## config.mk

```make
export PLATFORM = ihp-sg13g2
export DESIGN_NAME = grid_ctrl
export DESIGN_NICKNAME = d
export VERILOG_FILES = /design/src/rtl/grid_pkg.sv /design/src/rtl/grid_axis_cnt.sv /design/src/rtl/grid_ctrl.sv
export SDC_FILE = /design/constraint.sdc
export NUM_CORES = 1
export LEC_CHECK = 0
export BUFFER_PORTS_ARGS = -buffer_cell sg13g2_buf_2
export CELL_PAD_IN_SITES_DETAIL_PLACEMENT = 1
export CELL_PAD_IN_SITES_GLOBAL_PLACEMENT = 2
export CORE_MARGIN = 24
export CORE_UTILIZATION = 30
export DETAILED_ROUTE_END_ITERATION = 6
export GPL_TIMING_DRIVEN = 1
export PLACE_DENSITY = 0.75
export SYNTH_ARGS = -nofsm -noshare
export SYNTH_HDL_FRONTEND = slang
export SYNTH_SLANG_ARGS = --single-unit
```

## constraint.sdc

```tcl
create_clock -name clk -period 1.2 [get_ports clk]
set_clock_uncertainty 0.05 [all_clocks]
set_input_delay 0.06 -clock clk [delete_from_list [all_inputs] [get_ports clk]]
set_output_delay 0.06 -clock clk [all_outputs]
set_load 0.02 [all_outputs]
```

## src/rtl/grid_pkg.sv

```systemverilog
// grid_pkg: shared FSM state type and default geometry for the grid overlay controller
package grid_pkg;

   typedef enum logic [1:0] {
      WAIT_FRAME = 2'd0,
      IN_LINE    = 2'd1,
      LINE_GAP   = 2'd2,
      FRAME_DONE = 2'd3
   } state_t;

   localparam int DEF_SCALE    = 4;
   localparam int DEF_GRID_W   = 1;
   localparam int DEF_H_ACTIVE = 960;
   localparam int DEF_V_ACTIVE = 640;

endpackage

```

## src/rtl/grid_axis_cnt.sv

```systemverilog
// grid_axis_cnt: modulo-SCALE sub-position counter plus saturating index counter for one axis
module grid_axis_cnt
   import grid_pkg::*;
#(
   parameter int SCALE = DEF_SCALE,
   parameter int MAX   = DEF_H_ACTIVE,
   localparam int SW   = $clog2(SCALE),
   localparam int IW   = $clog2(MAX + 1)
) (
   input  logic          clk,
   input  logic          rst_n,
   input  logic          clr,
   input  logic          inc,
   output logic [SW-1:0] sub,
   output logic [IW-1:0] idx
);

   logic wrap;
   logic sat;

   assign wrap = sub == SW'(SCALE - 1);
   assign sat  = idx == IW'(MAX);

   // clear has priority; sub wraps modulo SCALE while idx sticks at MAX
   always_ff @(posedge clk or negedge rst_n) begin
      if (!rst_n) begin
         sub <= '0;
         idx <= '0;
      end else if (clr) begin
         sub <= '0;
         idx <= '0;
      end else if (inc) begin
         sub <= wrap ? '0 : sub + 1'b1;
         idx <= sat ? idx : idx + 1'b1;
      end
   end

endmodule

```

## src/rtl/grid_ctrl.sv

```systemverilog
// grid_ctrl: per-pixel grid overlay control with frame/line tracking and geometry error flag
module grid_ctrl
   import grid_pkg::*;
#(
   parameter int SCALE    = DEF_SCALE,
   parameter int GRID_W   = DEF_GRID_W,
   parameter int H_ACTIVE = DEF_H_ACTIVE,
   parameter int V_ACTIVE = DEF_V_ACTIVE
) (
   input  logic clk,
   input  logic rst_n,
   input  logic pxlEn,
   input  logic de,
   input  logic vsync,
   input  logic cfgGridEn,
   input  logic cfgBright,
   input  logic cfgMult,
   output logic gridAct,
   output logic brightGrid,
   output logic gridMult,
   output logic pxlValid,
   output logic lineErr
);

   localparam int SW = $clog2(SCALE);
   localparam int CW = $clog2(H_ACTIVE + 1);
   localparam int LW = $clog2(V_ACTIVE + 1);

   state_t        state, state_nxt;
   logic          vs_q, armed, en_s;
   logic [SW-1:0] sub_x, sub_y;
   logic [CW-1:0] col_cnt;
   logic [LW-1:0] line_cnt;
   logic          vs_rise, pix, done, in_frame, act_pix, line_end;
   logic          col_ok, on_line, grid_nxt, err_set;

   grid_axis_cnt #(.SCALE(SCALE), .MAX(H_ACTIVE)) u_x (
      .clk  (clk),
      .rst_n(rst_n),
      .clr  (vs_rise | line_end),
      .inc  (act_pix),
      .sub  (sub_x),
      .idx  (col_cnt)
   );

   grid_axis_cnt #(.SCALE(SCALE), .MAX(V_ACTIVE)) u_y (
      .clk  (clk),
      .rst_n(rst_n),
      .clr  (vs_rise),
      .inc  (line_end),
      .sub  (sub_y),
      .idx  (line_cnt)
   );

   // per-pixel decode and next state; a vsync edge swallows any pixel in the same cycle
   always_comb begin
      vs_rise  = vsync & ~vs_q;
      pix      = pxlEn & de & ~vs_rise;
      done     = line_cnt == LW'(V_ACTIVE);
      in_frame = (state == IN_LINE) | ((state == LINE_GAP) & ~done) | ((state == WAIT_FRAME) & armed);
      act_pix  = pix & in_frame;
      line_end = pxlEn & ~de & ~vs_rise & (state == IN_LINE);
      col_ok   = col_cnt < CW'(H_ACTIVE);
      on_line  = (sub_x < SW'(GRID_W)) | (sub_y < SW'(GRID_W));
      grid_nxt = en_s & act_pix & col_ok & on_line;
      err_set  = (act_pix & ~col_ok) | (line_end & col_ok) | (pix & ~in_frame & (state != WAIT_FRAME));
      state_nxt = state;
      if (vs_rise)
         state_nxt = WAIT_FRAME;
      else
         case (state)
            WAIT_FRAME: state_nxt = act_pix ? IN_LINE : WAIT_FRAME;
            IN_LINE:    state_nxt = line_end ? LINE_GAP : IN_LINE;
            LINE_GAP:   state_nxt = (pxlEn & done) ? FRAME_DONE : act_pix ? IN_LINE : LINE_GAP;
            default:    state_nxt = FRAME_DONE;
         endcase
   end

   // frame tracking state register
   always_ff @(posedge clk or negedge rst_n) begin
      if (!rst_n)
         state <= WAIT_FRAME;
      else
         state <= state_nxt;
   end

   // vsync edge detect, shadow config capture and registered pixel controls
   always_ff @(posedge clk or negedge rst_n) begin
      if (!rst_n) begin
         vs_q       <= 1'b1;
         armed      <= 1'b0;
         en_s       <= 1'b0;
         brightGrid <= 1'b0;
         gridMult   <= 1'b0;
         gridAct    <= 1'b0;
         pxlValid   <= 1'b0;
         lineErr    <= 1'b0;
      end else begin
         vs_q     <= vsync;
         gridAct  <= grid_nxt;
         pxlValid <= pxlEn & de;
         lineErr  <= ~vs_rise & (lineErr | err_set);
         if (vs_rise) begin
            armed      <= 1'b1;
            en_s       <= cfgGridEn;
            brightGrid <= cfgBright;
            gridMult   <= cfgMult;
         end
      end
   end

endmodule

```

## ihp-sg13g2_excerpts/config.mk

```make
# Some lines of ihp-sg13g2/config.mk
# The design's config.mk overrides what is set with ?=.
export DONT_USE_CELLS += \
sg13g2_lgcp_1 \
sg13g2_sighold \
sg13g2_slgcp_1 \
sg13g2_dfrbp_2
export MIN_ROUTING_LAYER    ?= Metal2
export MAX_ROUTING_LAYER    ?= Metal5
```

## ihp-sg13g2_excerpts/tech.lef

```lef
# Some lines of ihp-sg13g2/lef/sg13g2_tech.lef
LAYER Metal2
  TYPE ROUTING ;
  DIRECTION VERTICAL ;
  PITCH 0.48 ;
  WIDTH 0.20 ;
END Metal2
LAYER Metal3
  TYPE ROUTING ;
  DIRECTION HORIZONTAL ;
  PITCH 0.42 ;
  WIDTH 0.20 ;
END Metal3
LAYER Metal4
  TYPE ROUTING ;
  DIRECTION VERTICAL ;
  PITCH 0.48 ;
  WIDTH 0.20 ;
END Metal4
LAYER Metal5
  TYPE ROUTING ;
  DIRECTION HORIZONTAL ;
  PITCH 0.42 ;
  WIDTH 0.20 ;
END Metal5
# Some lines of ihp-sg13g2/lef/sg13g2_stdcell.lef
SITE CoreSite
  CLASS CORE ;
  SIZE 0.48 BY 3.78 ;
END CoreSite
```

## ihp-sg13g2_excerpts/setRC.tcl

```tcl
# Some lines of ihp-sg13g2/setRC.tcl
# kohm/um and pF/um, for estimates until the routed wires are extracted.
set_layer_rc -layer Metal2 -resistance 2.53519E-03 -capacitance 1.69121E-04
set_layer_rc -layer Metal3 -resistance 1.54329E-03 -capacitance 1.82832E-04
set_layer_rc -layer Metal4 -resistance 6.31424E-04 -capacitance 1.66454E-04
set_layer_rc -layer Metal5 -resistance 6.84051E-04 -capacitance 8.57431E-05
set_wire_rc -signal -resistance 2.07259E-03 -capacitance 1.73072E-04
set_wire_rc -clock -resistance 2.48603E-03 -capacitance 1.44812E-04
```

## ihp-sg13g2_excerpts/cells.lib

```liberty
/* Parts of the Liberty data used for synthesis and timing (excerpt, values as in the source). It
   holds, for a selection of cell families, the type with the most instances after synthesis of the
   first run. Some cells of the worst setup path after layout of the first run are included. Delay
   tables are given for some arcs of that path, cut to the rows and columns near its slews and
   loads. Where several tables fit an arc's edges, the slowest sets its delay; tables that set no
   delay on this path are left out. Other cells, attributes and tables are omitted. */
/* ihp-sg13g2/lib/sg13g2_stdcell_typ_1p20V_25C.lib */
library (sg13g2_stdcell_typ_1p20V_25C) {
  delay_model : table_lookup;
  capacitive_load_unit (1,pf);
  leakage_power_unit : "1pW";
  time_unit : "1ns";
  voltage_unit : "1V";
  nom_temperature : 25;
  nom_voltage : 1.2;
  operating_conditions (sg13g2_stdcell_typ_1p20V_25C) {
    process : 1;
    temperature : 25;
    voltage : 1.2;
  }
  lu_table_template (TIMING_DELAY_7x7ds1) {
    variable_1 : input_net_transition;
    variable_2 : total_output_net_capacitance;
  }
  cell (sg13g2_a21o_1) {
    area : 12.7008;
    pin (X) {
      direction : "output";
      function : "((A1*A2)+B1)";
      max_capacitance : 0.3;
      timing () {
        related_pin : "A1";
        timing_sense : positive_unate;
        timing_type : combinational;
        when : "!B1";
        cell_fall (TIMING_DELAY_7x7ds1) {
          index_1 ("0.0186, 0.0966, 0.174");
          index_2 ("0.001, 0.0234");
          values ( \
            "0.0920313, 0.15567", \
            "0.121914, 0.18623", \
            "0.142003, 0.208081" \
          );
        }
      }
    }
    pin (A1) {
      direction : "input";
      capacitance : 0.00271758;
    }
    pin (A2) {
      direction : "input";
      capacitance : 0.00280734;
    }
    pin (B1) {
      direction : "input";
      capacitance : 0.00263163;
    }
  }
  cell (sg13g2_buf_1) {
    area : 7.2576;
    pin (X) {
      direction : "output";
      function : "A";
      max_capacitance : 0.3;
      timing () {
        related_pin : "A";
        timing_sense : positive_unate;
        timing_type : combinational;
        cell_fall (TIMING_DELAY_7x7ds1) {
          index_1 ("0.0186, 0.0966, 0.174");
          index_2 ("0.001, 0.0234");
          values ( \
            "0.0526983, 0.107891", \
            "0.0854813, 0.142136", \
            "0.105421, 0.163464" \
          );
        }
      }
    }
    pin (A) {
      direction : "input";
      capacitance : 0.00226339;
    }
  }
  cell (sg13g2_dfrbpq_1) {
    area : 48.9888;
    cell_leakage_power : 510.516;
    pin (Q) {
      direction : "output";
      function : "IQ";
      max_capacitance : 0.3;
    }
    pin (CLK) {
      direction : "input";
      capacitance : 0.00276968;
    }
    pin (D) {
      direction : "input";
      capacitance : 0.00141962;
    }
    pin (RESET_B) {
      direction : "input";
      capacitance : 0.00508666;
    }
    ff (IQ,IQN) {
      clear : "RESET_B'";
      clocked_on : "CLK";
      next_state : "D";
    }
  }
  cell (sg13g2_dfrbpq_2) {
    area : 50.8032;
    pin (Q) {
      direction : "output";
      function : "IQ";
      max_capacitance : 0.6;
      timing () {
        related_pin : "CLK";
        timing_sense : non_unate;
        timing_type : rising_edge;
        cell_fall (TIMING_DELAY_7x7ds1) {
          index_1 ("0.0186, 0.0966");
          index_2 ("0.001, 0.0468, 0.078");
          values ( \
            "0.166796, 0.229169, 0.264228", \
            "0.204373, 0.266674, 0.301771" \
          );
        }
      }
    }
    pin (CLK) {
      direction : "input";
      capacitance : 0.00277906;
    }
    pin (D) {
      direction : "input";
      capacitance : 0.00142328;
    }
    pin (RESET_B) {
      direction : "input";
      capacitance : 0.00513072;
    }
    ff (IQ,IQN) {
      clear : "RESET_B'";
      clocked_on : "CLK";
      next_state : "D";
    }
  }
  cell (sg13g2_nand2_1) {
    area : 7.2576;
    cell_leakage_power : 81.2456;
    pin (Y) {
      direction : "output";
      function : "!(A*B)";
      max_capacitance : 0.3;
    }
    pin (A) {
      direction : "input";
      capacitance : 0.00288593;
    }
    pin (B) {
      direction : "input";
      capacitance : 0.00297812;
    }
  }
  cell (sg13g2_nor2_1) {
    area : 7.2576;
    cell_leakage_power : 82.9235;
    pin (Y) {
      direction : "output";
      function : "!(A+B)";
      max_capacitance : 0.3;
    }
    pin (A) {
      direction : "input";
      capacitance : 0.00304068;
    }
    pin (B) {
      direction : "input";
      capacitance : 0.00291906;
    }
  }
  cell (sg13g2_or4_1) {
    area : 14.5152;
    pin (X) {
      direction : "output";
      function : "(A+B+C+D)";
      max_capacitance : 0.3;
      timing () {
        related_pin : "B";
        timing_sense : positive_unate;
        timing_type : combinational;
        cell_fall (TIMING_DELAY_7x7ds1) {
          index_1 ("0.0186, 0.0966");
          index_2 ("0.001, 0.0234");
          values ( \
            "0.181325, 0.268258", \
            "0.207851, 0.294941" \
          );
        }
      }
    }
    pin (A) {
      direction : "input";
      capacitance : 0.00258785;
    }
    pin (B) {
      direction : "input";
      capacitance : 0.00249715;
    }
    pin (C) {
      direction : "input";
      capacitance : 0.00246439;
    }
    pin (D) {
      direction : "input";
      capacitance : 0.00238229;
    }
  }
}
```

* Yosys cells after proc, flatten, opt, wreduce, memory -nomap -nowiden
Index checks and enable logic that the tools add are counted.
** Storage, ports and cells
- Register bits after elaboration :: 34
- Bits in latches :: 0
- RAM bits :: 0
- ROM bits :: 0
- Input bits :: 8
- Output and inout port bits :: 5
- Logic and storage cells :: 83
- Memories kept :: 0
** Operators by class
- $add $sub $neg :: 4
- Multipliers :: 0
- Div/mod/pow operators :: 0
- $lt $le $gt $ge :: 3
- Eq/ne operators :: 8
- Shift operators :: 0
- Multiplexer cells :: 18
- Bitwise gates (word level) :: 31
- Reduce and logical (&&, ||, !) cells :: 6
** Operators by type and width (number)
- 10-bit 2-to-1 mux :: 6
- 10-bit by 1-bit adder with 10-bit output (second input constant) :: 2
- 10-bit == test (second input constant) :: 2
- 2-bit 2-to-1 mux :: 10
- 1-bit bitwise AND :: 18
- 10-bit < comparator (second input constant) :: 1
- 1-bit OR :: 7
- 2-bit == test (second input constant) :: 3
- 1-bit inverter :: 6
- 2-bit one-hot mux with 3 select lines :: 1
- 2-bit nonzero test :: 3
- 2-bit by 1-bit adder with 2-bit output (second input constant) :: 2
- 2-bit by 1-bit < comparator with 1-bit output (second input constant) :: 2
- 2-bit AND reduction :: 2
- 2-bit by 1-bit == test with 1-bit output (second input constant) :: 1
- 2-bit logical NOT :: 1
- 2-bit by 1-bit inequality test with 1-bit output (second input constant) :: 1
- 2-bit inequality test (second input constant) :: 1
- 1-bit 2-to-1 mux :: 1

* Longest topological paths before layout
Gate-level depths: netlist of the first run.
- Word-level depth :: 11
- Depth in mapped cells :: 7

* By module
Synthesis of the first run repeated with hierarchy kept, for this count alone.
** Second synthesis, totals
- Cells, all modules :: 176
- Area total of the unflattened synthesis :: 3097.1 um^2
** By module, submodules not included
- grid_axis_cnt (u_y) :: instances 1, cells an instance 65, area an instance 1115.9 um^2, seq. area each 587.9 um^2
- grid_axis_cnt (u_x) :: instances 1, cells an instance 63, area an instance 1070.5 um^2, seq. area each 587.9 um^2
- grid_ctrl :: instances 1, cells an instance 48, area an instance 910.8 um^2, seq. area each 489.9 um^2

* Worst setup path before layout of the first run
OpenSTA, ideal clock, no wires.
- Path type :: register -> register
- Start point :: register state[0]
- End point :: register u_x.idx[9]
- Library setup time :: 0.128 ns
- Data arrival time :: 0.925 ns
- Data required time :: 1.022 ns
- Path slack :: 0.097 ns
- Stages on the path, launching flop included :: 8
- Path buffers :: 2
- Cell sequence :: dfrbpq_1 -> or2_2 -> nand2_1 -> a221oi_1 -> buf_4 -> buf_16 -> nand3_1 -> a21oi_1
** Between the ends
- Word-level cells in the longest chain between the ends :: 7
- Elaborated cells on any way between the ends :: 14
- Classes of those cells :: eq/ne: 3; mux: 1; bitwise: 7; reduce/logical: 3
** Ends and longest elaborated chain
- start: declaration :: RTL line grid_ctrl.sv:29 : state_t state, state_nxt;
- start signal: assignment :: RTL line grid_ctrl.sv:84 : state <= state_nxt;
- 2-bit == test :: RTL line grid_ctrl.sv:60 : in_frame = (state == IN_LINE) | ((state == LINE_GAP) & ~done) | ((state == WAIT_FRAME) & armed);
- 1-bit bitwise AND :: RTL line grid_ctrl.sv:60
- 1-bit OR (2 in a row) :: RTL line grid_ctrl.sv:60
- 1-bit bitwise AND :: RTL line grid_ctrl.sv:61 : act_pix = pix & in_frame;
- 2-bit nonzero test (no source line)
- 2-bit AND reduction (no source line)
- end signal: assignment :: RTL line grid_axis_cnt.sv:34 : idx <= sat ? idx : idx + 1'b1;
- end: declaration :: RTL line grid_axis_cnt.sv:15 : output logic [IW-1:0] idx
Several ways; a longest one is shown, not always the timed one.
A chain may end at the register's enable or synchronous reset.

* Worst setup path in the final report of the first run
- Start point :: register u_y.idx[5]
- End point :: register u_x.idx[7]
** Between the ends
- Word-level cells in the longest chain between the ends :: 8
** Ends and longest elaborated chain
- start: declaration :: RTL line grid_axis_cnt.sv:15
- start signal: assignment :: RTL line grid_axis_cnt.sv:34
- 10-bit == test :: RTL line grid_ctrl.sv:59 : done = line_cnt == LW'(V_ACTIVE);
- 1-bit inverter :: RTL line grid_ctrl.sv:60
- 1-bit bitwise AND :: RTL line grid_ctrl.sv:60
- 1-bit OR (2 in a row) :: RTL line grid_ctrl.sv:60
- 1-bit bitwise AND :: RTL line grid_ctrl.sv:61
- 2-bit nonzero test (no source line)
- 2-bit AND reduction (no source line)
Every way passes these cells.

* Cells and area after synthesis of the first run, for the excerpt's cell types
** Cells by type
- dfrbpq_1 :: number 34, area of all instances 1665.6 um^2
- nand2_1 :: number 25, area of all instances 181.4 um^2
- nor2_1 :: number 17, area of all instances 123.4 um^2
- a21o_1 :: number 11, area of all instances 139.7 um^2
- or4_1 :: number 2, area of all instances 29.0 um^2
- buf_1 :: number 1, area of all instances 7.3 um^2
- other types (28) :: number 95, area of all instances 1105.0 um^2
- total :: number 185, area of all instances 3251.4 um^2

* Slew, load and delay along the final worst setup path of the first run
Loads are pin plus wire capacitance. Wire resistance can move a delay away from a plain table lookup.
** Start of the path
- Path type :: register -> register
- Launch clock arrival :: 0.2239 ns
** Arcs
- dfrbpq_2 :: timing arc CLK -> Q, edge in and out rise -> fall, input wire delay 0.0000 ns, input transition 0.0385 ns, load capacitance 0.0102 pF, arc delay 0.1888 ns, output arrival 0.4127 ns
- or4_1 :: timing arc B -> X, edge in and out fall -> fall, input wire delay 0.0001 ns, input transition 0.0293 ns, load capacitance 0.0148 pF, arc delay 0.2385 ns, output arrival 0.6513 ns
- a21oi_2 :: timing arc B1 -> Y, edge in and out fall -> rise, input wire delay 0.0004 ns, input transition 0.0804 ns, load capacitance 0.0077 pF, arc delay 0.0818 ns, output arrival 0.7334 ns
- a221oi_1 :: timing arc B1 -> Y, edge in and out rise -> fall, input wire delay 0.0001 ns, input transition 0.0657 ns, load capacitance 0.0065 pF, arc delay 0.0894 ns, output arrival 0.8230 ns
- buf_1 :: timing arc A -> X, edge in and out fall -> fall, input wire delay 0.0000 ns, input transition 0.0857 ns, load capacitance 0.0043 pF, arc delay 0.0891 ns, output arrival 0.9122 ns
- buf_2 :: timing arc A -> X, edge in and out fall -> fall, input wire delay 0.0000 ns, input transition 0.0252 ns, load capacitance 0.0224 pF, arc delay 0.0929 ns, output arrival 1.0051 ns
- buf_8 :: timing arc A -> X, edge in and out fall -> fall, input wire delay 0.0001 ns, input transition 0.0460 ns, load capacitance 0.0143 pF, arc delay 0.0808 ns, output arrival 1.0860 ns
- a21o_1 :: timing arc A1 -> X, edge in and out fall -> fall, input wire delay 0.0002 ns, input transition 0.0218 ns, load capacitance 0.0085 pF, arc delay 0.1146 ns, output arrival 1.2007 ns
- a21oi_2 :: timing arc A1 -> Y, edge in and out fall -> rise, input wire delay 0.0001 ns, input transition 0.0422 ns, load capacitance 0.0020 pF, arc delay 0.0533 ns, output arrival 1.2541 ns
** At the end point
- Data arrival time :: 1.2541 ns
- Data required time :: 1.2623 ns
- Path slack :: 0.0082 ns

==> results by group, run 1 <==
Run status
  • Status: finished clean

Worst setup path
  • Worst reg-to-reg path cell count: 8
  • Critical R2R Launch: u_y.idx[5]$_DFFE_PN0P_
  • Reg-to-reg endpoint: u_x.idx[7]$_DFFE_PN0P_
  • Crit end category: flip-flop
  • Highest net fanout along the worst path: 4
  • Crit start category: flip-flop
  • Req. time, crit path: 1.26 ns
  • Crit path DAT: 1.25 ns
  • WS Path Type: reg2reg
  • Reg-to-reg slack, setup: 0.008 ns

Routing
  • WL Metal4: 70 um
  • Drt total wl: 6.081 mm
  • Top sig layer: Metal4
  • Drt drc: 0
  • Routed wire length on Metal3: 2.667 mm
  • Via count: 1487
  • Drt via density: 5.877
  • Detail Route Antenna Nets: 0
  • First-pass detailed-route iteration total: 4
  • Avg WL per Cell: 24.04 um
  • Initial DRC Count: 70
  • Wire length on Metal2: 3.343 mm

Global route
  • Total GRT Usage: 3.839%
  • First-pass GRT wire length: 9.900 mm
  • Initial antenna violation count: 0
  • Vias in the first global route: 1634
  • Pin count of the biggest net entering global routing: 9
  • Total grt overflow: 0

Place
  • Hpwl dp: 4.417 mm
  • Dpl ws: -0.01169 ns
  • RD Place Congestion: 0.4804
  • # port buffers: 12

Synth
  • Synth top cells by count: dfrbpq_1 (34), nand2_1 (25), nor2_1 (17), o21ai_1 (14)
  • Synthesized area: 3251 um2
  • Avg Inst Size Synth: 17.58 um2
  • Top-area cell type share of the netlist area: 51.23%
  • Warnings, synthesis: 1
  • Mapped Cells: 185
  • Count leader, synth: dfrbpq_1
  • Sequential fraction of the synthesis area: 51.23%
  • Distinct cells, synth: 34
  • Top FF cell, synth: dfrbpq_1
  • Top cells by area, synth: dfrbpq_1 (51%), nand2_1 (5.6%), a21o_1 (4.3%), o21ai_1 (3.9%), nor2_1 (3.8%)
  • Number of synthesized register bits: 34
  • Post-Syn Nets: 193
  • Leading area contributor after synthesis: dfrbpq_1

Timing
  • Final worst path period share: 99.32%
  • Fin. max-slew vios: 0
  • Fin Setup TNS: 0 ns
  • Crit path time final: 1.192 ns
  • Slew headroom: 90.53%
  • Slew @ Worst Pin: 0.2375 ns
  • Number of max-fanout violations in the final report: 0
  • Max frequency: 839.1 MHz
  • Unrepaired setup endpoints after global routing: yes
  • Setup WS post-layout: 0.008176 ns
  • Final setup vio count: 0
  • Fin. Hold Viols: 0

Clocking
  • H-tree depth reported by CTS: 3
  • Clk Latency, worst-skew pair: 0.23 ns
  • CTS tree: built
  • Root buf cell: buf_4
  • CTS Buf Count: 9
  • CTS Buffer Depth: 2
  • Clk pin slew, worst setup/hold paths: 0.04 ns
  • CTS Sinks: 34

Floorplanning
  • Die height: 152.1 um
  • Top Ports: 13
  • N_taps: 0
  • Starting density of the core: 31.91%
  • Core Box Area: 10190 um2
  • Die X: 152.1 um
  • Placement Rows: 26
  • Area of the die: 23140 um2

Cells and area
  • Syn-to-layout area delta: 20.81%
  • Number of diodes: 0
  • # nets final: 257
  • Share of layout cells above drive strength 1: 20.16%
  • Filler cell count: 726

Power
  • Maximum vdd ir drop: 4.872 mV
  • PD cells: 655.3 nW/um2
  • Lkg Pwr: 0.3879 uW

Flow run
  • Max cap viols: 0

Worst hold path
  • Min-Delay Path Class: in2async
==> routing by layer <==
metal   GRT usage, %  up-vias
Metal3         5.787        8
Metal1             -      800
Metal5             0        -
Metal4             0        0
Metal2         10.06      679
==> worst max-delay path by stage <==
| stage | start | end | slack, ns | cells after the start |
|---|---|---|---|---|
| after global placement | state[1]$_DFF_PN0_ | u_x.idx[9]$_DFFE_PN0P_ | 0.03 | 7 |
| final | u_y.idx[5]$_DFFE_PN0P_ | u_x.idx[7]$_DFFE_PN0P_ | 0.008 | 8 |
| after CTS | u_y.idx[0]$_DFFE_PN0P_ | u_x.idx[3]$_DFFE_PN0P_ | 0.006 | 7 |
| after floorplan | state[0]$_DFF_PN0_ | u_x.idx[9]$_DFFE_PN0P_ | 0.1 | 7 |
| after detailed placement | state[1]$_DFF_PN0_ | u_x.idx[7]$_DFFE_PN0P_ | -0.01 | 7 |
| after global routing | state[0]$_DFF_PN0_ | u_y.idx[9]$_DFFE_PN0P_ | -0.07 | 6 |
==> registers in the layout, summed over array words and instances, names as in the netlist, 2 cells and up <==
register,flops
u_x.idx,10
u_y.idx,10
state,2
u_x.sub,2
u_y.sub,2
==> stage by stage <==
| stage | power [uW] | hold slack [ns] | area (um2) | instances | util, % |
|---|---|---|---|---|---|
| after floorplan | 1874 | 0.06084 | 3251 | 185 | - |
| after global placement | 1968 | 0.1463 | 3524 | 224 | 34.58 |
| after detailed placement | 1973 | 0.1472 | 3524 | 224 | 34.58 |
| after CTS | 2561 | 0.01400 | 3779 | 245 | 37.09 |
| after global routing | 2691 | 0.005205 | 3928 | 253 | 38.55 |
| final | 2574 | 0.02194 | 3928 | 253 | 38.55 |
==> timing repair <==
item                                    in CTS  in global routing
pin swaps                                    0                  7
gates resized for setup                      2                 12
endpoints found under the hold margin        5                  0
hold buffers                                 5                  0
setup buffers                                1                  8
endpoints found under the setup margin       3                 15
==> cell type report <==
type / count / area (um2) / area share [%]
Sequential cell: 34 / 1667 / 42.45
Multi-Input combinational cell: 141 / 1470 / 37.41
Timing Repair Buffer: 58 / 598.8 / 15.24
Clock buffer: 9 / 130.6 / 3.326
Clock inverter: 6 / 32.66 / 0.8314
Inverter: 5 / 29.03 / 0.7390
==> cells by family after synthesis <==
kind of cell,count (synthesis),share of synthesized area [%]
simple gates,91,26.23
mux,4,2.232
flops,34,51.23
xor+xnor,11,4.911
compound gates,35,11.50
buf+inv,10,3.906
==> placed cells by master (no fill, tap or decap), types with 2 or more instances in the layout <==
cell	synthesis	routed
nand3_1	11	11
mux2_1	4	4
dfrbpq_1	34	33
xnor2_1	4	4
buf_4	1	11
nor2_1	17	17
and3_1	2	2
nand4_1	3	3
nor4_2	3	3
xor2_1	7	7
or4_1	2	2
buf_2	1	20
o21ai_1	14	14
and2_1	7	7
and4_1	2	2
nand2b_2	2	2
buf_8	1	5
nand2_1	25	25
inv_1	5	10
or2_2	2	2
buf_1	1	26
nand2b_1	5	5
a21oi_1	7	5
a21o_1	11	11
a21oi_2	2	4
nor2b_1	2	2
nor3_1	3	3
dlygate4sd3_1	0	5
==> where the power goes <==
part	switching [uW]	total [uW]	internal, uW
combinational	153	310	157
clock	283	573	289
sequential	47.4	1690	1640
==> critical path, cell delays in order (launching register included) <==
cell and delay, ns:
dfrbpq_2 0.19, or4_1 0.24, a21oi_2 0.08, a221oi_1 0.09, buf_1 0.09, buf_2 0.09, buf_8 0.08, a21o_1 0.11
a21oi_2 0.05
(Power assumes the default switching activity.)
==> run 2, diff against run 1 <==
GPL_TIMING_DRIVEN = 0   (was 1)
SYNTH_HIERARCHICAL = 1   (was unset)
==> results by group, run 2 <==
Run status
  • Status: finished with violations
  • Failing checks: setup timing

Global route
  • Initial antenna violation count: 0 (unchanged)
  • Vias in the first global route: 1634 (unchanged)
  • Pin count of the biggest net entering global routing: 9 (unchanged)
  • Total grt overflow: 0 (unchanged)
  • Total GRT Usage: 4.253% (+0.41 points)
  • First-pass GRT wire length: 10.37 mm (+4.7%)

Place
  • Hpwl dp: 3.924 mm (-11%)
  • Dpl cells: 197 (-12%)
  • RD Place Congestion: 0.4595 (-4.4%)
  • DP Area: 3337 um2 (-5.3%)
  • # port buffers: 12 (unchanged)

Routing
  • Drt via density: 5.788 (-1.5%)
  • Initial DRC Count: 104 (+49%)
  • Drt drc: 0 (unchanged)
  • Via count: 1528 (+2.8%)
  • First-pass detailed-route iteration total: 4 (unchanged)
  • Wire length on Metal2: 3.832 mm (+15%)
  • Drt total wl: 6.598 mm (+8.5%)
  • WL Metal4: 85 um (+21%)
  • Top sig layer: Metal4
  • Detail Route Antenna Nets: 0 (unchanged)
  • Routed wire length on Metal3: 2.681 mm (+0.52%)
  • Avg WL per Cell: 24.99 um (+4.0%)

Worst setup path
  • Critical R2R Launch: state[0]$_DFF_PN0_
  • Cell Chain, Critical Path: nand3b_1, buf_2, o21ai_1, nor2_2, buf_8, nor4_2, xnor2_1, nor2_1
  • Crit end category: flip-flop
  • Crit start category: flip-flop
  • Worst reg-to-reg path cell count: 8 (unchanged)
  • Req. time, crit path: 1.26 ns (about the same)
  • WS Path Type: reg2reg
  • Critical Path Max Stage Delay: 0.20 ns (-0.04 ns)
  • Crit path DAT: 1.37 ns (+0.12 ns)
  • Slowest CP cell: dfrbpq_2
  • CP delay by family, top: simple AND/OR/NAND/NOR gates
  • Reg-to-reg slack, setup: -0.11 ns (-0.12 ns)
  • Worst Path Buf+Inv: 2 (-1)
  • Reg-to-reg endpoint: u_x/idx[7]$_DFFE_PN0P_
  • Highest net fanout along the worst path: 4 (unchanged)

Worst hold path
  • Hold wc startpoint: pxlEn
  • Min-Delay Path Class: in2reg
  • Hold Path Depth: 3
  • Hold Path Sink: state[1]$_DFF_PN0_

Floorplanning
  • N_taps: 0 (unchanged)
  • Placement Rows: 26 (unchanged)
  • Core Box Area: 9954 um2 (-2.3%)
  • Die height: 149.6 um (-1.6%)
  • Area of the die: 22380 um2 (-3.3%)
  • Top Ports: 13 (unchanged)
  • Starting density of the core: 31.12% (-0.79 points)
  • Die X: 149.6 um (-1.6%)

Clocking
  • CTS Buffer Depth: 2 (unchanged)
  • H-tree depth reported by CTS: 3 (unchanged)
  • CTS Buf Count: 9 (unchanged)
  • Clk pin slew, worst setup/hold paths: 0.05 ns (about the same)
  • Clk Latency, worst-skew pair: 0.23 ns (about the same)
  • CTS Sinks: 34 (unchanged)
  • Root buf cell: buf_4
  • CTS tree: built

Timing
  • Setup WS post-layout: -0.1100 ns (-0.1182 ns)
  • Final setup vio count: 23 (+23)
  • Crit path time final: 1.310 ns (+0.1182 ns)
  • Fin. Hold Viols: 0 (unchanged)
  • Unrepaired setup endpoints after global routing: yes
  • Fin. max-slew vios: 0 (unchanged)
  • Final worst path period share: 109.2% (+9.9 points)
  • Slew headroom: 87.07% (-3.5 points)
  • Max frequency: 763.3 MHz (-9.0%)
  • Slew @ Worst Pin: 0.3241 ns (+0.08662 ns)
  • Number of max-fanout violations in the final report: 0 (unchanged)

Synth
  • Avg Inst Size Synth: 17.60 um2 (+0.13%)
  • Mapped Cells: 176 (-4.9%)
  • Top FF cell, synth: dfrbpq_1
  • Synthesized area: 3097 um2 (-4.7%)
  • Count leader, synth: dfrbpq_1
  • Synth top cells by count: dfrbpq_1 (34), nor2_1 (24), inv_1 (11), nor3_1 (11)
  • Top cells by area, synth: dfrbpq_1 (54%), nor2_1 (5.6%), xnor2_1 (4.7%), mux2_1 (4.1%), nor3_1 (3.2%)
  • Leading area contributor after synthesis: dfrbpq_1
  • Number of synthesized register bits: 34 (unchanged)
  • Post-Syn Nets: 184 (-4.7%)
  • Distinct cells, synth: 31 (-8.8%)
  • Sequential fraction of the synthesis area: 53.78% (+2.6 points)
  • Warnings, synthesis: 5 (+4)
  • Top-area cell type share of the netlist area: 53.78% (+2.6 points)

Cells and area
  • Non-filler instance count after layout: 264 (+4.3%)
  • Reg area: 1684 um2 (+0.98%)
  • Multi-input gate area: 1462 um2 (-0.49%)
  • Syn-to-layout area delta: 31.40%
  • Final instance area: 4070 um2 (+3.6%)
  • Most frequent cells in the layout: buf_1 (44), dfrbpq_1 (24), buf_2 (24), nor2_1 (22), inv_1 (15)
  • Number of diodes: 0 (unchanged)
  • Post-layout util: 40.89% (+2.3 points)
  • # nets final: 267 (+3.9%)
  • Most common cell after layout, fill and taps aside: buf_1
  • Filler cell count: 711 (-2.1%)
  • Share of layout cells above drive strength 1: 26.52% (+6.4 points)
  • Top Registers: u_x/idx: 10 flops, u_y/idx: 10 flops

Power
  • PD cells: 651.7 nW/um2 (-0.55%)
  • Pwr Total: 2652 uW (+3.0%)
  • Maximum vdd ir drop: 5.747 mV (+18%)
  • Lkg Pwr: 0.3620 uW (-6.7%)

Flow run
  • Max cap viols: 0 (unchanged)
run 2: how the worst max path moves through the flow:
stage,from,end,cells past startpoint
finish,state[0]$_DFF_PN0_,u_x/idx[7]$_DFFE_PN0P_,8
global route,state[0]$_DFF_PN0_,u_x/idx[7]$_DFFE_PN0P_,8
CTS,state[0]$_DFF_PN0_,u_x/idx[7]$_DFFE_PN0P_,8
detailed placement,state[0]$_DFF_PN0_,u_y/idx[9]$_DFFE_PN0P_,6
global placement,u_y/idx[8]$_DFFE_PN0P_,u_x/idx[7]$_DFFE_PN0P_,7
floorplan,u_y/idx[3]$_DFFE_PN0P_,u_x/idx[7]$_DFFE_PN0P_,7
run 2: per-stage QoR:
stage / TNS, ns / setup slack, ns / hold WS, ns
floorplan: -3.488 / -0.2966 / 0.06084
global placement: -11.91 / -0.6591 / 0.1360
detailed placement: -5.150 / -0.4158 / 0.1354
CTS: -0.2499 / -0.07002 / 0.007399
global route: -3.118 / -0.1780 / 0.02313
finish: -1.451 / -0.1100 / 0.03093
run 2: logic make-up (layout without fill, tap and decap cells):
| family | Yosys count | in the layout | synth area share (%) |
|---|---|---|---|
| DFF | 34 | 34 | 53.78 |
| muxes | 7 | 7 | 4.101 |
| AOI/OAI and AO/OA | 18 | 18 | 5.916 |
| xor gates and xnor gates | 16 | 16 | 7.499 |
| and+or+nand+nor | 87 | 87 | 26.07 |
| buffers and inverters | 14 | 102 | 2.636 |
run 2: worst min-delay path: stages:
cell and delay [ns]:
buf_2 0.08, a21oi_1 0.08, a221oi_1 0.07
run 2: timing repair:
action / 4_1_cts / 5_1_grt
setup buffers: 37 / 10
gates resized for setup: 21 / 9
hold buffers: 5 / 0
endpoints found under the setup margin: 27 / 23
pin swaps: 16 / 16
hold endpoints to repair: 5 / 0
run 2: layer usage:
| layer | up-vias | track usage, % |
|---|---|---|
| Metal5 | - | 0 |
| Metal4 | 0 | 0 |
| Metal3 | 20 | 6.114 |
| Metal2 | 699 | 11.54 |
| Metal1 | 809 | - |
run 2: final cells by class:
type                       instances  share of cell area, %
buffer                             3                 0.5350
clock buffer                      10                  3.388
clock inverter                     6                 0.8025
inverter                          11                  1.739
multi-input combinational        128                  35.93
sequential                        34                  41.37
timing repair buffer              72                  16.23
run 2: power by group:
part,switching (uW),total [uW],internal [uW]
Clock,298,598,299
Combinational,174,339,165
Sequential,54.5,1720,1660
==> run 3, diff against run 2 <==
ABC_AREA = 1   (was unset)
PLACE_DENSITY = 0.78   (was 0.75)
==> results by group, run 3 <==
Run status
  • Status: finished with violations
  • Failing checks: setup timing

Synth
  • Distinct cells, synth: 26 (-16%)
  • Leading area contributor after synthesis: dfrbpq_1
  • Post-synthesis simple-gate area fraction: 36.34% (+10 points)
  • Count leader, synth: nor2_1
  • Synth top cells by count: nor2_1 (36), dfrbpq_1 (34), nand2_1 (31), inv_1 (26), nor3_1 (15)
  • Number of synthesized register bits: 34 (unchanged)
  • Top-area cell type share of the netlist area: 50.16% (-3.6 points)
  • Warnings, synthesis: 5 (unchanged)
  • Top FF cell, synth: dfrbpq_1
  • Top cells by area, synth: dfrbpq_1 (50%), nor2_1 (7.9%), nand2_1 (6.8%), inv_1 (4.3%), nor3_1 (4.1%)
  • Compound-gate portion of the synthesized area: 6.010% (+0.094 points)
  • XOR/XNOR Fraction of Synth Area: 0.4372% (-7.1 points)
  • Synthesized area: 3320 um2 (+7.2%)
  • Mux contribution to synthesized area: 1.803% (-2.3 points)
  • Post-Syn Nets: 231 (+26%)
  • Mapped Cells: 223 (+27%)
  • Sequential fraction of the synthesis area: 50.16% (-3.6 points)
  • Avg Inst Size Synth: 14.89 um2 (-15%)
  • Largest family of logic cells by synthesized area: simple AND/OR/NAND/NOR gates

Timing
  • Unrepaired setup endpoints after global routing: yes
  • Slew headroom: 89.67% (+2.6 points)
  • Number of max-fanout violations in the final report: 0 (unchanged)
  • Hold WS: 0.1121 ns (+0.08113 ns)
  • Fin. max-slew vios: 0 (unchanged)
  • Max frequency: 693.1 MHz (-9.2%)
  • Crit path time final: 1.443 ns (+0.1327 ns)
  • Final setup vio count: 25 (+8.7%)
  • Setup WS post-layout: -0.2427 ns (-0.1327 ns)
  • Fin. Hold Viols: 0 (unchanged)
  • Slew @ Worst Pin: 0.2590 ns (-0.06505 ns)
  • Final worst path period share: 120.2% (+11 points)

Floorplanning
  • Placement Rows: 27 (+3.8%)
  • Starting density of the core: 30.95% (-0.17 points)
  • Top Ports: 13 (unchanged)
  • Die X: 153.2 um (+2.4%)
  • Core Box Area: 10730 um2 (+7.8%)
  • Area of the die: 23470 um2 (+4.9%)
  • N_taps: 0 (unchanged)
  • Die height: 153.2 um (+2.4%)

Worst setup path
  • Reg-to-reg endpoint: u_y/idx[3]$_DFFE_PN0P_
  • Req. time, crit path: 1.25 ns (about the same)
  • Crit path DAT: 1.50 ns (+0.13 ns)
  • Highest net fanout along the worst path: 5 (+1)
  • Crit end category: flip-flop
  • WS Path Type: reg2reg
  • Crit start category: flip-flop
  • Worst reg-to-reg path cell count: 12 (+4)
  • Reg-to-reg slack, setup: -0.24 ns (-0.13 ns)
  • Critical R2R Launch: vs_q$_DFF_PN1_

Clocking
  • CTS tree: built
  • CTS Buffer Depth: 2 (unchanged)
  • CTS Buf Count: 9 (unchanged)
  • Clk Latency, worst-skew pair: 0.23 ns (about the same)
  • CTS Sinks: 34 (unchanged)
  • H-tree depth reported by CTS: 3 (unchanged)
  • Root buf cell: buf_4
  • Clk pin slew, worst setup/hold paths: 0.04 ns (about the same)

Cells and area
  • Share of layout cells above drive strength 1: 35.38% (+8.9 points)
  • # nets final: 329 (+23%)
  • Number of diodes: 0 (unchanged)
  • Syn-to-layout area delta: 34.75%
  • Top Registers: u_x/idx: 10 flops, u_y/idx: 10 flops
  • Most common cell after layout, fill and taps aside: buf_1
  • Most frequent cells in the layout: buf_1 (53), inv_1 (27), dfrbpq_1 (27), nor2_1 (26), buf_2 (25)
  • Filler cell count: 793 (+12%)
  • Non-filler instance count after layout: 325 (+23%)

Place
  • # port buffers: 12 (unchanged)
  • Dpl cells: 244 (+24%)
  • Hpwl dp: 4.628 mm (+18%)
  • RD Place Congestion: 0.4690 (+2.1%)
  • Dpl ws: -0.7015 ns (-0.2857 ns)

Routing
  • Avg WL per Cell: 22.26 um (-11%)
  • Initial DRC Count: 79 (-24%)
  • Wire length on Metal2: 4.161 mm (+8.6%)
  • First-pass detailed-route iteration total: 4 (unchanged)
  • Routed wire length on Metal3: 2.931 mm (+9.3%)
  • WL Metal4: 141 um (+66%)
  • Drt total wl: 7.234 mm (+9.6%)
  • Via count: 1761 (+15%)
  • Detail Route Antenna Nets: 0 (unchanged)
  • Drt via density: 5.418 (-6.4%)
  • Drt drc: 0 (unchanged)

Global route
  • Vias in the first global route: 1913 (+17%)
  • Initial antenna violation count: 0 (unchanged)
  • First-pass GRT wire length: 11.46 mm (+11%)
  • Pin count of the biggest net entering global routing: 9 (unchanged)
  • Total grt overflow: 0 (unchanged)
  • Total GRT Usage: 4.337% (+0.084 points)

Power
  • Maximum vdd ir drop: 4.649 mV (-19%)
  • Lkg Pwr: 0.3791 uW (+4.7%)
  • PD cells: 618.5 nW/um2 (-5.1%)

Flow run
  • Max cap viols: 0 (unchanged)

Worst hold path
  • Min-Delay Path Class: in2async
-- run 3: changes by cell type after synthesis, moves of 6 or more --
cell / change
xnor2_1: -10
nor2_1: +12
mux2_1: -7
nor2_2: +6
nand2_1: +21
inv_1: +15
nand2_2: +9
-- run 3: routing by layer --
metal | track usage (%) | part of all wire, % | vias up
Metal1 | - | - | 940
Metal2 | 11.07 | 58 | 795
Metal3 | 6.764 | 41 | 26
Metal4 | 0 | 1.9 | 0
Metal5 | 0 | 0 | -
-- run 3: repair_timing --
| item | 4_1_cts | 5_1_grt |
|---|---|---|
| setup buffers | 52 | 30 |
| gates resized for setup | 27 | 44 |
| hold buffers | 5 | 0 |
| endpoints found under the hold margin | 5 | 0 |
| setup endpoints to repair | 27 | 26 |
| pin swaps | 9 | 20 |
-- run 3: worst max-delay path by stage --
stage,start,to,slack [ns]
final,vs_q$_DFF_PN1_,u_y/idx[3]$_DFFE_PN0P_,-0.24
after global routing,vs_q$_DFF_PN1_,u_y/idx[3]$_DFFE_PN0P_,-0.37
after CTS,vs_q$_DFF_PN1_,u_x/idx[8]$_DFFE_PN0P_,-0.18
after detailed placement,vs_q$_DFF_PN1_,u_x/idx[7]$_DFFE_PN0P_,-0.70
after global placement,vs_q$_DFF_PN1_,u_x/idx[8]$_DFFE_PN0P_,-0.34
after floorplan,vs_q$_DFF_PN1_,u_x/idx[7]$_DFFE_PN0P_,-0.10
-- run 3: critical path, stage by stage, from the launching register on --
cell	delay [ns]
dfrbpq_2	0.19
nand2_2	0.04
buf_8	0.07
nand3b_1	0.13
nor3_2	0.15
buf_1	0.10
buf_2	0.09
nor2_2	0.04
nand2b_2	0.17
buf_1	0.11
nor2b_2	0.06
nor2_1	0.06
nor3_2	0.07
-- run 3: stage by stage --
step	utilization (%)	total power (uW)	cell area, um2	setup TNS [ns]
6_report	41.70	2767	4474	-3.468
5_1_grt	41.70	2906	4474	-6.034
2_1_floorplan	-	1969	3353	-0.7149
4_1_cts	39.27	2739	4213	-2.541
3_3_place_gp	32.27	2062	3462	-4.499
3_5_place_dp	32.88	2080	3527	-10.57
-- run 3: cell families (layout without fill, tap and decap cells) --
family	Yosys count	count (layout)
xor gates and xnor gates	1	1
buffers and inverters	29	131
AOI/OAI and AO/OA	20	20
DFF	34	34
and+or+nand+nor	136	136
muxes	3	3
-- run 3: cell type report --
cell class / instances / area, um2 / share of cell area (%)
Multi-Input combinational cell: 160 / 1635 / 36.54
Clock inverter: 6 / 32.66 / 0.7299
Inverter: 28 / 186.9 / 4.177
Clock buffer: 9 / 130.6 / 2.920
Timing Repair Buffer: 88 / 811.0 / 18.13
Sequential cell: 34 / 1678 / 37.51
-- run 3: power breakdown --
group	switching (uW)	internal (uW)
clock	292	290
sequential	69.2	1690
combinational	226	202
total	587	2180
